--- config.mk ---
export PLATFORM = asap7
export DESIGN_NAME = multicycle_control_unit
export DESIGN_NICKNAME = d
export VERILOG_FILES = /design/src/rtl/multicycle_control_unit.sv
export SDC_FILE = /design/constraint.sdc
export NUM_CORES = 1
export LEC_CHECK = 0
export BUFFER_PORTS_ARGS = -buffer_cell BUFx2_ASAP7_75t_R
export CORE_AREA = 1.5 1.5 8 8.2
export CORNER = TC
export DETAILED_ROUTE_END_ITERATION = 6
export DIE_AREA = 0 0 9.5 9.7
export PLACE_DENSITY = 0.9
export SYNTH_ARGS = -nofsm -noshare
export SYNTH_HDL_FRONTEND = slang
export SYNTH_SLANG_ARGS = --single-unit
--- constraint.sdc ---
# times in ps, capacitances in fF
create_clock -name clk -period 304 [get_ports clk]
set_input_delay 0 -clock clk [delete_from_list [all_inputs] [get_ports clk]]
set_output_delay 0 -clock clk [all_outputs]
set_load 5 [all_outputs]
--- src/rtl/multicycle_control_unit.sv ---
// Multicycle ARM-subset control unit: main FSM, ALU decoder with EOR/TST/CMN,
// condition check and NZCV flag register. Datapath controls are registered
// alongside the state; Undef, ImmSrc and RegSrc follow the instruction
// register combinationally because they depend on the instruction just loaded.
module multicycle_control_unit #(
    parameter int         ALU_CTRL_W = 3,
    parameter logic [3:0] PC_REG     = 4'd15
) (
    input  logic                  clk,
    input  logic                  reset,
    input  logic [1:0]            Op,
    input  logic [5:0]            Funct,
    input  logic [3:0]            Rd,
    input  logic [3:0]            Cond,
    input  logic [3:0]            ALUFlags,
    output logic                  PCWrite,
    output logic                  MemWrite,
    output logic                  RegWrite,
    output logic                  IRWrite,
    output logic                  AdrSrc,
    output logic [1:0]            RegSrc,
    output logic [1:0]            ALUSrcA,
    output logic [1:0]            ALUSrcB,
    output logic [1:0]            ResultSrc,
    output logic [1:0]            ImmSrc,
    output logic [ALU_CTRL_W-1:0] ALUControl,
    output logic [3:0]            Flags,
    output logic                  Undef
);

    typedef enum logic [3:0] {
        S_FETCH    = 4'd0,
        S_DECODE   = 4'd1,
        S_MEMADR   = 4'd2,
        S_MEMREAD  = 4'd3,
        S_MEMWB    = 4'd4,
        S_MEMWRITE = 4'd5,
        S_EXECUTER = 4'd6,
        S_EXECUTEI = 4'd7,
        S_ALUWB    = 4'd8,
        S_BRANCH   = 4'd9
    } state_t;

    // EOR needs the 3-bit control code; a narrower ALU cannot execute it.
    localparam logic EOR_OK = (ALU_CTRL_W >= 3) ? 1'b1 : 1'b0;

    // ARM condition field evaluation against the stored NZCV flags.
    function automatic logic cond_check(input logic [3:0] cond, input logic [3:0] nzcv);
        logic n, z, c, v, r;
        {n, z, c, v} = nzcv;
        case (cond)
            4'b0000: r = z;
            4'b0001: r = ~z;
            4'b0010: r = c;
            4'b0011: r = ~c;
            4'b0100: r = n;
            4'b0101: r = ~n;
            4'b0110: r = v;
            4'b0111: r = ~v;
            4'b1000: r = c & ~z;
            4'b1001: r = ~c | z;
            4'b1010: r = (n == v);
            4'b1011: r = (n != v);
            4'b1100: r = ~z & (n == v);
            4'b1101: r = z | (n != v);
            4'b1110: r = 1'b1;
            4'b1111: r = 1'b0;
            default: r = 1'b0;
        endcase
        return r;
    endfunction

    state_t          state_r;
    state_t          next_state_s;
    logic            condex_r;
    logic [3:0]      flags_r;

    logic            pcwrite_r, memwrite_r, regwrite_r, irwrite_r, adrsrc_r;
    logic [1:0]      alusrca_r, alusrcb_r, resultsrc_r;
    logic [ALU_CTRL_W-1:0] aluctrl_r;

    logic [3:0]      cmd_s;
    logic [2:0]      dec_ctrl_s;
    logic            nowrite_s;
    logic [1:0]      flagw_s;
    logic            cmd_undef_s;
    logic            undef_s;
    logic            cond_ok_s;
    logic            condex_next_s;
    logic            rd_pc_s;

    logic            n_pcwrite_s, n_memwrite_s, n_regwrite_s, n_irwrite_s, n_adrsrc_s;
    logic [1:0]      n_alusrca_s, n_alusrcb_s, n_resultsrc_s;
    logic [2:0]      n_aluctrl_s;

    assign cmd_s     = Funct[4:1];
    assign cond_ok_s = cond_check(Cond, flags_r);
    assign rd_pc_s   = (Rd == PC_REG);
    assign undef_s   = (Op == 2'b11) | ((Op == 2'b00) & cmd_undef_s);

    // The condition result becomes the predicate at the end of DECODE; states
    // entered from DECODE must already see that value.
    assign condex_next_s = (state_r == S_DECODE) ? cond_ok_s : condex_r;

    // ALU command decode: control code, result write suppression, flag write mask.
    always_comb begin
        dec_ctrl_s  = 3'b010;
        nowrite_s   = 1'b0;
        flagw_s     = 2'b00;
        cmd_undef_s = 1'b0;
        case (cmd_s)
            4'b0100: begin dec_ctrl_s = 3'b010; flagw_s = Funct[0] ? 2'b11 : 2'b00; end
            4'b0010: begin dec_ctrl_s = 3'b011; flagw_s = Funct[0] ? 2'b11 : 2'b00; end
            4'b0000: begin dec_ctrl_s = 3'b000; flagw_s = Funct[0] ? 2'b10 : 2'b00; end
            4'b1100: begin dec_ctrl_s = 3'b001; flagw_s = Funct[0] ? 2'b10 : 2'b00; end
            4'b0001: begin
                dec_ctrl_s  = 3'b100;
                flagw_s     = Funct[0] ? 2'b10 : 2'b00;
                cmd_undef_s = ~EOR_OK;
            end
            4'b1010: begin dec_ctrl_s = 3'b011; nowrite_s = 1'b1; flagw_s = 2'b11; end
            4'b1011: begin dec_ctrl_s = 3'b010; nowrite_s = 1'b1; flagw_s = 2'b11; end
            4'b1000: begin dec_ctrl_s = 3'b000; nowrite_s = 1'b1; flagw_s = 2'b10; end
            default: cmd_undef_s = 1'b1;
        endcase
    end

    // Next-state selection; undefined instructions return straight to FETCH.
    always_comb begin
        next_state_s = S_FETCH;
        case (state_r)
            S_FETCH:    next_state_s = S_DECODE;
            S_DECODE: begin
                if (undef_s) begin
                    next_state_s = S_FETCH;
                end else begin
                    case (Op)
                        2'b01:   next_state_s = S_MEMADR;
                        2'b00:   next_state_s = Funct[5] ? S_EXECUTEI : S_EXECUTER;
                        2'b10:   next_state_s = S_BRANCH;
                        default: next_state_s = S_FETCH;
                    endcase
                end
            end
            S_MEMADR:   next_state_s = Funct[0] ? S_MEMREAD : S_MEMWRITE;
            S_MEMREAD:  next_state_s = S_MEMWB;
            S_EXECUTER: next_state_s = S_ALUWB;
            S_EXECUTEI: next_state_s = S_ALUWB;
            S_MEMWB:    next_state_s = S_FETCH;
            S_MEMWRITE: next_state_s = S_FETCH;
            S_ALUWB:    next_state_s = S_FETCH;
            S_BRANCH:   next_state_s = S_FETCH;
            default:    next_state_s = S_FETCH;
        endcase
    end

    // Control values for the state about to be entered, registered at the edge.
    always_comb begin
        n_pcwrite_s   = 1'b0;
        n_memwrite_s  = 1'b0;
        n_regwrite_s  = 1'b0;
        n_irwrite_s   = 1'b0;
        n_adrsrc_s    = 1'b0;
        n_alusrca_s   = 2'b00;
        n_alusrcb_s   = 2'b00;
        n_resultsrc_s = 2'b00;
        n_aluctrl_s   = 3'b010;
        case (next_state_s)
            S_FETCH: begin
                n_irwrite_s = 1'b1; n_pcwrite_s = 1'b1; n_adrsrc_s = 1'b0;
                n_alusrca_s = 2'b01; n_alusrcb_s = 2'b10; n_resultsrc_s = 2'b10;
                n_aluctrl_s = 3'b010;
            end
            S_DECODE: begin
                n_alusrca_s = 2'b01; n_alusrcb_s = 2'b10; n_resultsrc_s = 2'b10;
                n_aluctrl_s = 3'b010;
            end
            S_MEMADR: begin
                n_alusrca_s = 2'b00; n_alusrcb_s = 2'b01; n_aluctrl_s = 3'b010;
            end
            S_MEMREAD:  n_adrsrc_s = 1'b1;
            S_MEMWB: begin
                n_resultsrc_s = 2'b01;
                n_regwrite_s  = condex_next_s;
                n_pcwrite_s   = condex_next_s & rd_pc_s;
            end
            S_MEMWRITE: begin
                n_adrsrc_s   = 1'b1;
                n_memwrite_s = condex_next_s;
            end
            S_EXECUTER: begin
                n_alusrca_s = 2'b00; n_alusrcb_s = 2'b00; n_aluctrl_s = dec_ctrl_s;
            end
            S_EXECUTEI: begin
                n_alusrca_s = 2'b00; n_alusrcb_s = 2'b01; n_aluctrl_s = dec_ctrl_s;
            end
            S_ALUWB: begin
                n_resultsrc_s = 2'b00;
                n_regwrite_s  = condex_next_s & ~nowrite_s;
                n_pcwrite_s   = condex_next_s & ~nowrite_s & rd_pc_s;
            end
            S_BRANCH: begin
                n_alusrca_s = 2'b10; n_alusrcb_s = 2'b01; n_resultsrc_s = 2'b10;
                n_aluctrl_s = 3'b010; n_pcwrite_s = condex_next_s;
            end
            default: n_aluctrl_s = 3'b010;
        endcase
    end

    // Main FSM: state, predicate and registered datapath controls.
    always_ff @(posedge clk or posedge reset) begin
        if (reset) begin
            state_r     <= S_FETCH;
            condex_r    <= 1'b0;
            pcwrite_r   <= 1'b1;
            irwrite_r   <= 1'b1;
            memwrite_r  <= 1'b0;
            regwrite_r  <= 1'b0;
            adrsrc_r    <= 1'b0;
            alusrca_r   <= 2'b01;
            alusrcb_r   <= 2'b10;
            resultsrc_r <= 2'b10;
            aluctrl_r   <= ALU_CTRL_W'(3'b010);
        end else begin
            state_r     <= next_state_s;
            condex_r    <= condex_next_s;
            pcwrite_r   <= n_pcwrite_s;
            irwrite_r   <= n_irwrite_s;
            memwrite_r  <= n_memwrite_s;
            regwrite_r  <= n_regwrite_s;
            adrsrc_r    <= n_adrsrc_s;
            alusrca_r   <= n_alusrca_s;
            alusrcb_r   <= n_alusrcb_s;
            resultsrc_r <= n_resultsrc_s;
            aluctrl_r   <= ALU_CTRL_W'(n_aluctrl_s);
        end
    end

    // NZCV register: updated at the end of an execute state when the predicate holds.
    always_ff @(posedge clk or posedge reset) begin
        if (reset) begin
            flags_r <= 4'b0000;
        end else if (((state_r == S_EXECUTER) || (state_r == S_EXECUTEI)) && condex_r) begin
            if (flagw_s[1]) begin
                flags_r[3:2] <= ALUFlags[3:2];
            end
            if (flagw_s[0]) begin
                flags_r[1:0] <= ALUFlags[1:0];
            end
        end
    end

    // FETCH enables are held in their registers through reset, so mask them
    // while reset is asserted.
    assign PCWrite    = pcwrite_r & ~reset;
    assign IRWrite    = irwrite_r & ~reset;
    assign MemWrite   = memwrite_r;
    assign RegWrite   = regwrite_r;
    assign AdrSrc     = adrsrc_r;
    assign ALUSrcA    = alusrca_r;
    assign ALUSrcB    = alusrcb_r;
    assign ResultSrc  = resultsrc_r;
    assign ALUControl = aluctrl_r;
    assign Flags      = flags_r;
    assign Undef      = (state_r == S_DECODE) & undef_s;
    assign ImmSrc     = Op;
    assign RegSrc     = {(Op == 2'b01), (Op == 2'b10)};

endmodule
# --- After elaboration in Yosys (flattened, before gate mapping) ---
# Index checks and enable logic that the tools add are counted.
word_totals:
  ff_bits: 23
  in_bits: 22
  out_inout_bits: 23
  wordCells: 117
classes:
  n_eq_ne: 42
  n_mux: 22
  n_bitwise: 18
  n_reduce_logical: 22
op_table:
  columns: ["cell", "n"]
  rows:
  - ["$eq 4x4->1 const B", 15]
  - ["$eq 4x3->1 const B", 11]
  - ["$eq 4x2->1 const B", 7]
  - ["$pmux 4 s5", 1]
  - ["$eq 4x1->1 const B", 4]
  - ["$logic_not 4->1", 4]
  - ["$pmux 1 s16", 1]
  - ["$reduce_or 2->1", 8]
  - ["$pmux 2 s2", 3]
  - ["$pmux 3 s4", 1]
  - ["$pmux 4 s3", 1]
  - ["$reduce_or 3->1", 4]
  - ["$and 1x1->1", 9]
  - ["$pmux 2 s4", 1]
  - ["$reduce_or 8->1", 1]
  - ["$mux 1", 7]
  - ["$mux 3", 2]
  - ["$not 1->1", 6]
  - ["$eq 2x2->1 const B", 2]
  - ["$mux 2", 2]
  - ["$mux 4", 1]
  - ["$pmux 1 s4", 1]
  - ["$reduce_and 2->1", 2]
  - ["$or 1x1->1", 3]
  - ["other kinds (7)", 7]

# --- Depth between registers and ports, before layout ---
logic_depth:
  depth_word: 10
  mapped_depth: 7
  depth_no_buf: 6

# --- Worst setup path after synthesis ---
# OpenSTA, ideal clock, no wires.
synth_timing:
  path_kind: "reg-to-reg"
  startpoint: "register state_r[0]"
  endpoint: "register alusrcb_r[0], in the netlist ALUSrcB[0]"
  setup_time_ps: 21.3
  arrival_time_ps: 252.8
  required_time_ps: 282.7
  slack_ps: 29.9
  path_stages_with_launch: 7
  n_path_buf: 1
  synth_period_minus_slack_ps: 274.1
  path_cell_list: "DFFASRHQNx1 > INVx1 > AND4x1 > AND2x2 > AO32x1 > BUFx6f > AO33x2"
synth_via:
  elab_chain_cells: 6
  elab_cells_between_ends: 16
  cone_classes: "eq/ne: 9; mux: 2; reduce/logical: 5"
synth_lines:
  columns: ["item", "line_no", "rtl"]
  rows:
  - ["start: declaration", "73", "state_t state_r;"]
  - ["start signal: assignment", "225", "state_r <= next_state_s;"]
  - ["$eq 4x3->1", "131", "case (state_r)"]
  - ["$reduce_or 2->1 (no line)", null, null]
  - ["$pmux 4 s5 (*)", "131", null]
  - ["via next_state_s[1]", "74", "state_t next_state_s;"]
  - ["$eq 4x3->1, or another cell as far along", "168", "case (next_state_s)"]
  - ["$reduce_or 3->1 (no line) or $reduce_or 2->1 (tied branches)", null, null]
  - ["$pmux 2 s2 (*)", "168", null]
  - ["via n_alusrcb_s[0]", "93", "logic [1:0] n_alusrca_s, n_alusrcb_s, n_resultsrc_s;"]
  - ["end signal: assignment", "233", "alusrcb_r <= n_alusrcb_s;"]
  - ["end: declaration", "79", "logic [1:0] alusrca_r, alusrcb_r, resultsrc_r;"]
# The timed path passes the listed nets; every way through them passes the cells marked *.
# A chain may end at the register's enable or synchronous reset.

# --- Worst setup path after layout ---
layout_timing:
  startpoint: "register state_r[3]"
  endpoint: "register aluctrl_r[2], in the netlist ALUControl[2]"
layout_via:
  elab_chain_cells: 6
  elab_cells_between_ends: 12
  cone_classes: "eq/ne: 7; mux: 2; reduce/logical: 3"
layout_lines:
  columns: ["item", "line_no", "rtl"]
  rows:
  - ["$eq 4x3->1", "131", null]
  - ["$reduce_or 2->1 (no line)", null, null]
  - ["$pmux 4 s5 (*)", "131", null]
  - ["$eq 4x3->1", "168", null]
  - ["$reduce_or 2->1 (no line) (*)", null, null]
  - ["$mux 3 (*)", "168", null]
  - ["via n_aluctrl_s[2]", "94", "logic [2:0] n_aluctrl_s;"]
  - ["end signal: assignment", "223", "aluctrl_r <= ALU_CTRL_W'(3'b010);"]
  - ["end signal: assignment", "235", "aluctrl_r <= ALU_CTRL_W'(n_aluctrl_s);"]
  - ["end: declaration", "80", "logic [ALU_CTRL_W-1:0] aluctrl_r;"]
# Marks and branches as above.

==> flow_metrics.env <==
export IMPL_path_class="flop to flop"
export IMPL_fin_hold_ws_ps=-1.346
export IMPL_cts_root_buffer_cell="BUFx2"
export IMPL_r2r_slack_ps=30
export IMPL_synth_area_sq_um=21.17
export IMPL_vias_per_cell=5.927
export IMPL_drt_iter0_drc=53
export IMPL_cts_sinks=22
export IMPL_grt_pass1_wl_microns=768
export IMPL_internal_power_w=0.0002363
export IMPL_dieWidth_microns=9.500
export IMPL_cp_num_cells=4
export IMPL_num_rows=24
export IMPL_crit_required_ps=337
export IMPL_m4_length_microns=54
export IMPL_antenna_left=0
export IMPL_r2r_end="ALUControl[2]"
export IMPL_critPathMaxStageDelay_ps=91
export IMPL_dp_cells=274
export IMPL_finalSetupTns_ps=0
export IMPL_max_freq_ghz=3.648
export IMPL_power_switching_w=0.0001907
export IMPL_reg2reg_depth=4
export IMPL_outcome="complete, but fails checks"
export IMPL_share_comb_of_total_power=0.580
export IMPL_wirelength_m2_microns=149
export IMPL_synth_avg_cell_area_sq_um=0.1253
export IMPL_timing_final_crit_share=0.9017
export IMPL_crit_chain="AND4x1 -> AND4x1 -> AND5x1 -> BUFx2"
export IMPL_clock_latency_ps=47
export IMPL_wl_per_cell_microns=1.543
export IMPL_maxSlewHeadroom=0.3739
export IMPL_initial_core_util=0.5042
export IMPL_violations="hold timing"
export IMPL_p_leak_nw=20.27
export IMPL_firstDrtPassIters=2
export IMPL_syn_inst=169
export IMPL_vdd_ir_drop_max_uv=3263
export IMPL_period_minus_slack_ps=274.1
export IMPL_power_w=0.0004271
export IMPL_die_height_microns=9.700
export IMPL_power_density_nw_per_um2=15220
export IMPL_cts_path_max_buffers=2
export IMPL_tritoncts="done"
export IMPL_num_io_pins=45
export IMPL_cp_arrival_ps=307
export IMPL_vias=1778
export IMPL_max_cap_violations=0
export IMPL_tightest_slew_ps=200.3
export IMPL_ctsResizeCount=0
export IMPL_power_frac_seq=0.311
export IMPL_drc_errors=0
export IMPL_postCtsSetupBuffers=0
export IMPL_grt_pass1_vias=1726
export IMPL_postPlaceCellArea_sq_um=26.07
export IMPL_die_area_sq_um=92.15
export IMPL_clkPwrFrac=0.109
export IMPL_path_common_cell="AND4x1"
export IMPL_wl_m3_microns=245
export IMPL_yosys_warnings=1
export IMPL_hold_violations=3
export IMPL_drv_slew=0
export IMPL_nFillCells=217
export IMPL_setup_violations=0
export IMPL_fin_cells=300
export IMPL_finalWirelength_microns=463
export IMPL_syn_to_final_growth_pct=32.58
export IMPL_synth_cell_types=30
export IMPL_crit_family="simple AND/OR/NAND/NOR gates"
export IMPL_r2r_start="state_r[3]"
export IMPL_rsz0062_at_grt="false"
export IMPL_place_port_buffers=44
export IMPL_drive_above_1_share=0.4286
export IMPL_ys_seq_area_frac=0.3939
export IMPL_crit_path_start_kind="flop"
export IMPL_holdBufCountCts=21
export IMPL_fin_skew_ps=3.764
export IMPL_worst_path_buf_inv=1
export IMPL_fin_nets=275
export IMPL_swShare=0.4466
export IMPL_endpoint_kind="flop"
export IMPL_crit_slowest_cell="DFFASRHQNx1"
export IMPL_h_tree_depth=1
export IMPL_dpl_hpwl_microns=356.1
export IMPL_numCtsBuffers=3
export IMPL_postLayoutCellArea_sq_um=28.07
export IMPL_core_region_area_sq_um=41.99
export IMPL_clkSlewWorstSetupHoldPaths_ps=36
export IMPL_grt_max_degree=23
export IMPL_seq_area_sq_um=8.340
export IMPL_n_antenna_cell=0
export IMPL_hold_path_class="input pin to async pin"
export IMPL_grt_ovfl_total=0
export IMPL_gp_congestion=0.5054
export IMPL_multiInputGateArea_sq_um=10.44
export IMPL_grt_usage=0.06245
export IMPL_yosys_register_bits=22
export IMPL_path_max_fanout=9
## layer usage
metal | part of all wire | vias up | global-route usage
M2 | 0.32 | 930 | 0.1264
M4 | 0.12 | 26 | 0.02461
M3 | 0.53 | 119 | 0.1348
M5 | 0.030 | 0 | 0.01506
M1 | - | 703 | -
M7 | 0 | - | 0
M6 | 0 | 0 | 0
## synth_stat cells
master,n,area (sq um)
OAI21x1,2,0.2333
BUFx2,9,0.6561
NOR2x1,6,0.5249
AO33x2,1,0.1458
OR2x2,4,0.3499
AO21x1,12,1.050
NAND2x1,13,1.137
AO32x1,1,0.1166
INVx4,1,0.08748
NOR2x2,1,0.1458
OA22x2,1,0.1458
OA21x2,11,1.123
NAND3x1,1,0.1604
INVx1,32,1.400
BUFx6f,1,0.1458
XNOR2x2,2,0.3208
AO31x2,1,0.2333
AND2x2,7,0.6124
OR4x1,4,0.4082
TIEHIx1,1,0.04374
AOI22x1,3,0.4374
INVx2,1,0.05832
DFFASRHQNx1,22,8.340
OR3x1,8,0.6998
AND5x1,2,0.2333
AND3x1,7,0.6124
AOI211x1,1,0.1750
AND4x1,4,0.4082
AOI21x1,4,0.4666
OA211x2,6,0.6998
## flip-flops by register name (all words and copies together), names as in the netlist
signal and flops:
RegWrite 1, ALUSrcB 2, condex_r 1, ALUControl 3, ALUSrcA 1, MemWrite 1, Flags 4, AdrSrc 1
pcwrite_r 1, ResultSrc 2, irwrite_r 1, state_r 4
## final cells by class
| cell class | instances | share of cell area |
|---|---|---|
| Tap cell | 48 | 0.04987 |
| Multi-Input combinational cell | 102 | 0.3719 |
| Timing Repair Buffer | 68 | 0.1777 |
| Sequential cell | 22 | 0.2971 |
| Clock buffer | 4 | 0.01403 |
| Tie cell | 22 | 0.03429 |
| Inverter | 34 | 0.05506 |
## kinds of logic (layout without fill, tap and decap cells)
kind of cell	after synthesis	in the layout	synth area share
flops	22	22	0.3939
compound gates	43	43	0.2280
buf+inv	44	106	0.1109
xor+xnor	2	2	0.01515
simple gates	57	57	0.2500
other cells	1	22	0.002066
## cells in the final DEF (no fill, tap or decap), types with 4 or more instances in the layout
cell type / n
AND4x1: 4
AOI21x1: 4
OA211x2: 6
NOR2x1: 6
INVx1: 32
OR2x2: 4
OR4x1: 4
DFFASRHQNx1: 22
TIEHIx1: 22
OR3x1: 8
AO21x1: 12
AND3x1: 7
AND2x2: 7
BUFx2: 69
NAND2x1: 13
OA21x2: 11
## power by group through the flow
stage	Combinational (W)	Sequential (W)	Clock [W]
after floorplan	0.000213	0.000126	0
after global placement	0.000238	0.000135	0
after detailed placement	0.000241	0.000135	0
after CTS	0.000248	0.000133	0.0000473
after global routing	0.000259	0.000134	0.0000495
final	0.000248	0.000133	0.0000465
## worst max-delay path by stage
stage	from	endpoint	slack (ps)
floorplan	state_r[0]	ALUSrcB[0]	30
global placement	Flags[0]	RegWrite	40
detailed placement	Flags[0]	RegWrite	36
CTS	state_r[3]	ALUControl[2]	32
global route	state_r[3]	ALUControl[2]	23
finish	state_r[3]	ALUControl[2]	30
## metrics by stage
stage               worst slack, ps  utilization
finish                        29.87       0.6684
detailed placement            36.28       0.6208
CTS                           31.86       0.6667
floorplan                     29.86            -
global placement              39.75       0.6208
global route                  22.87       0.6684
Power figures use the tool's default switching activity.
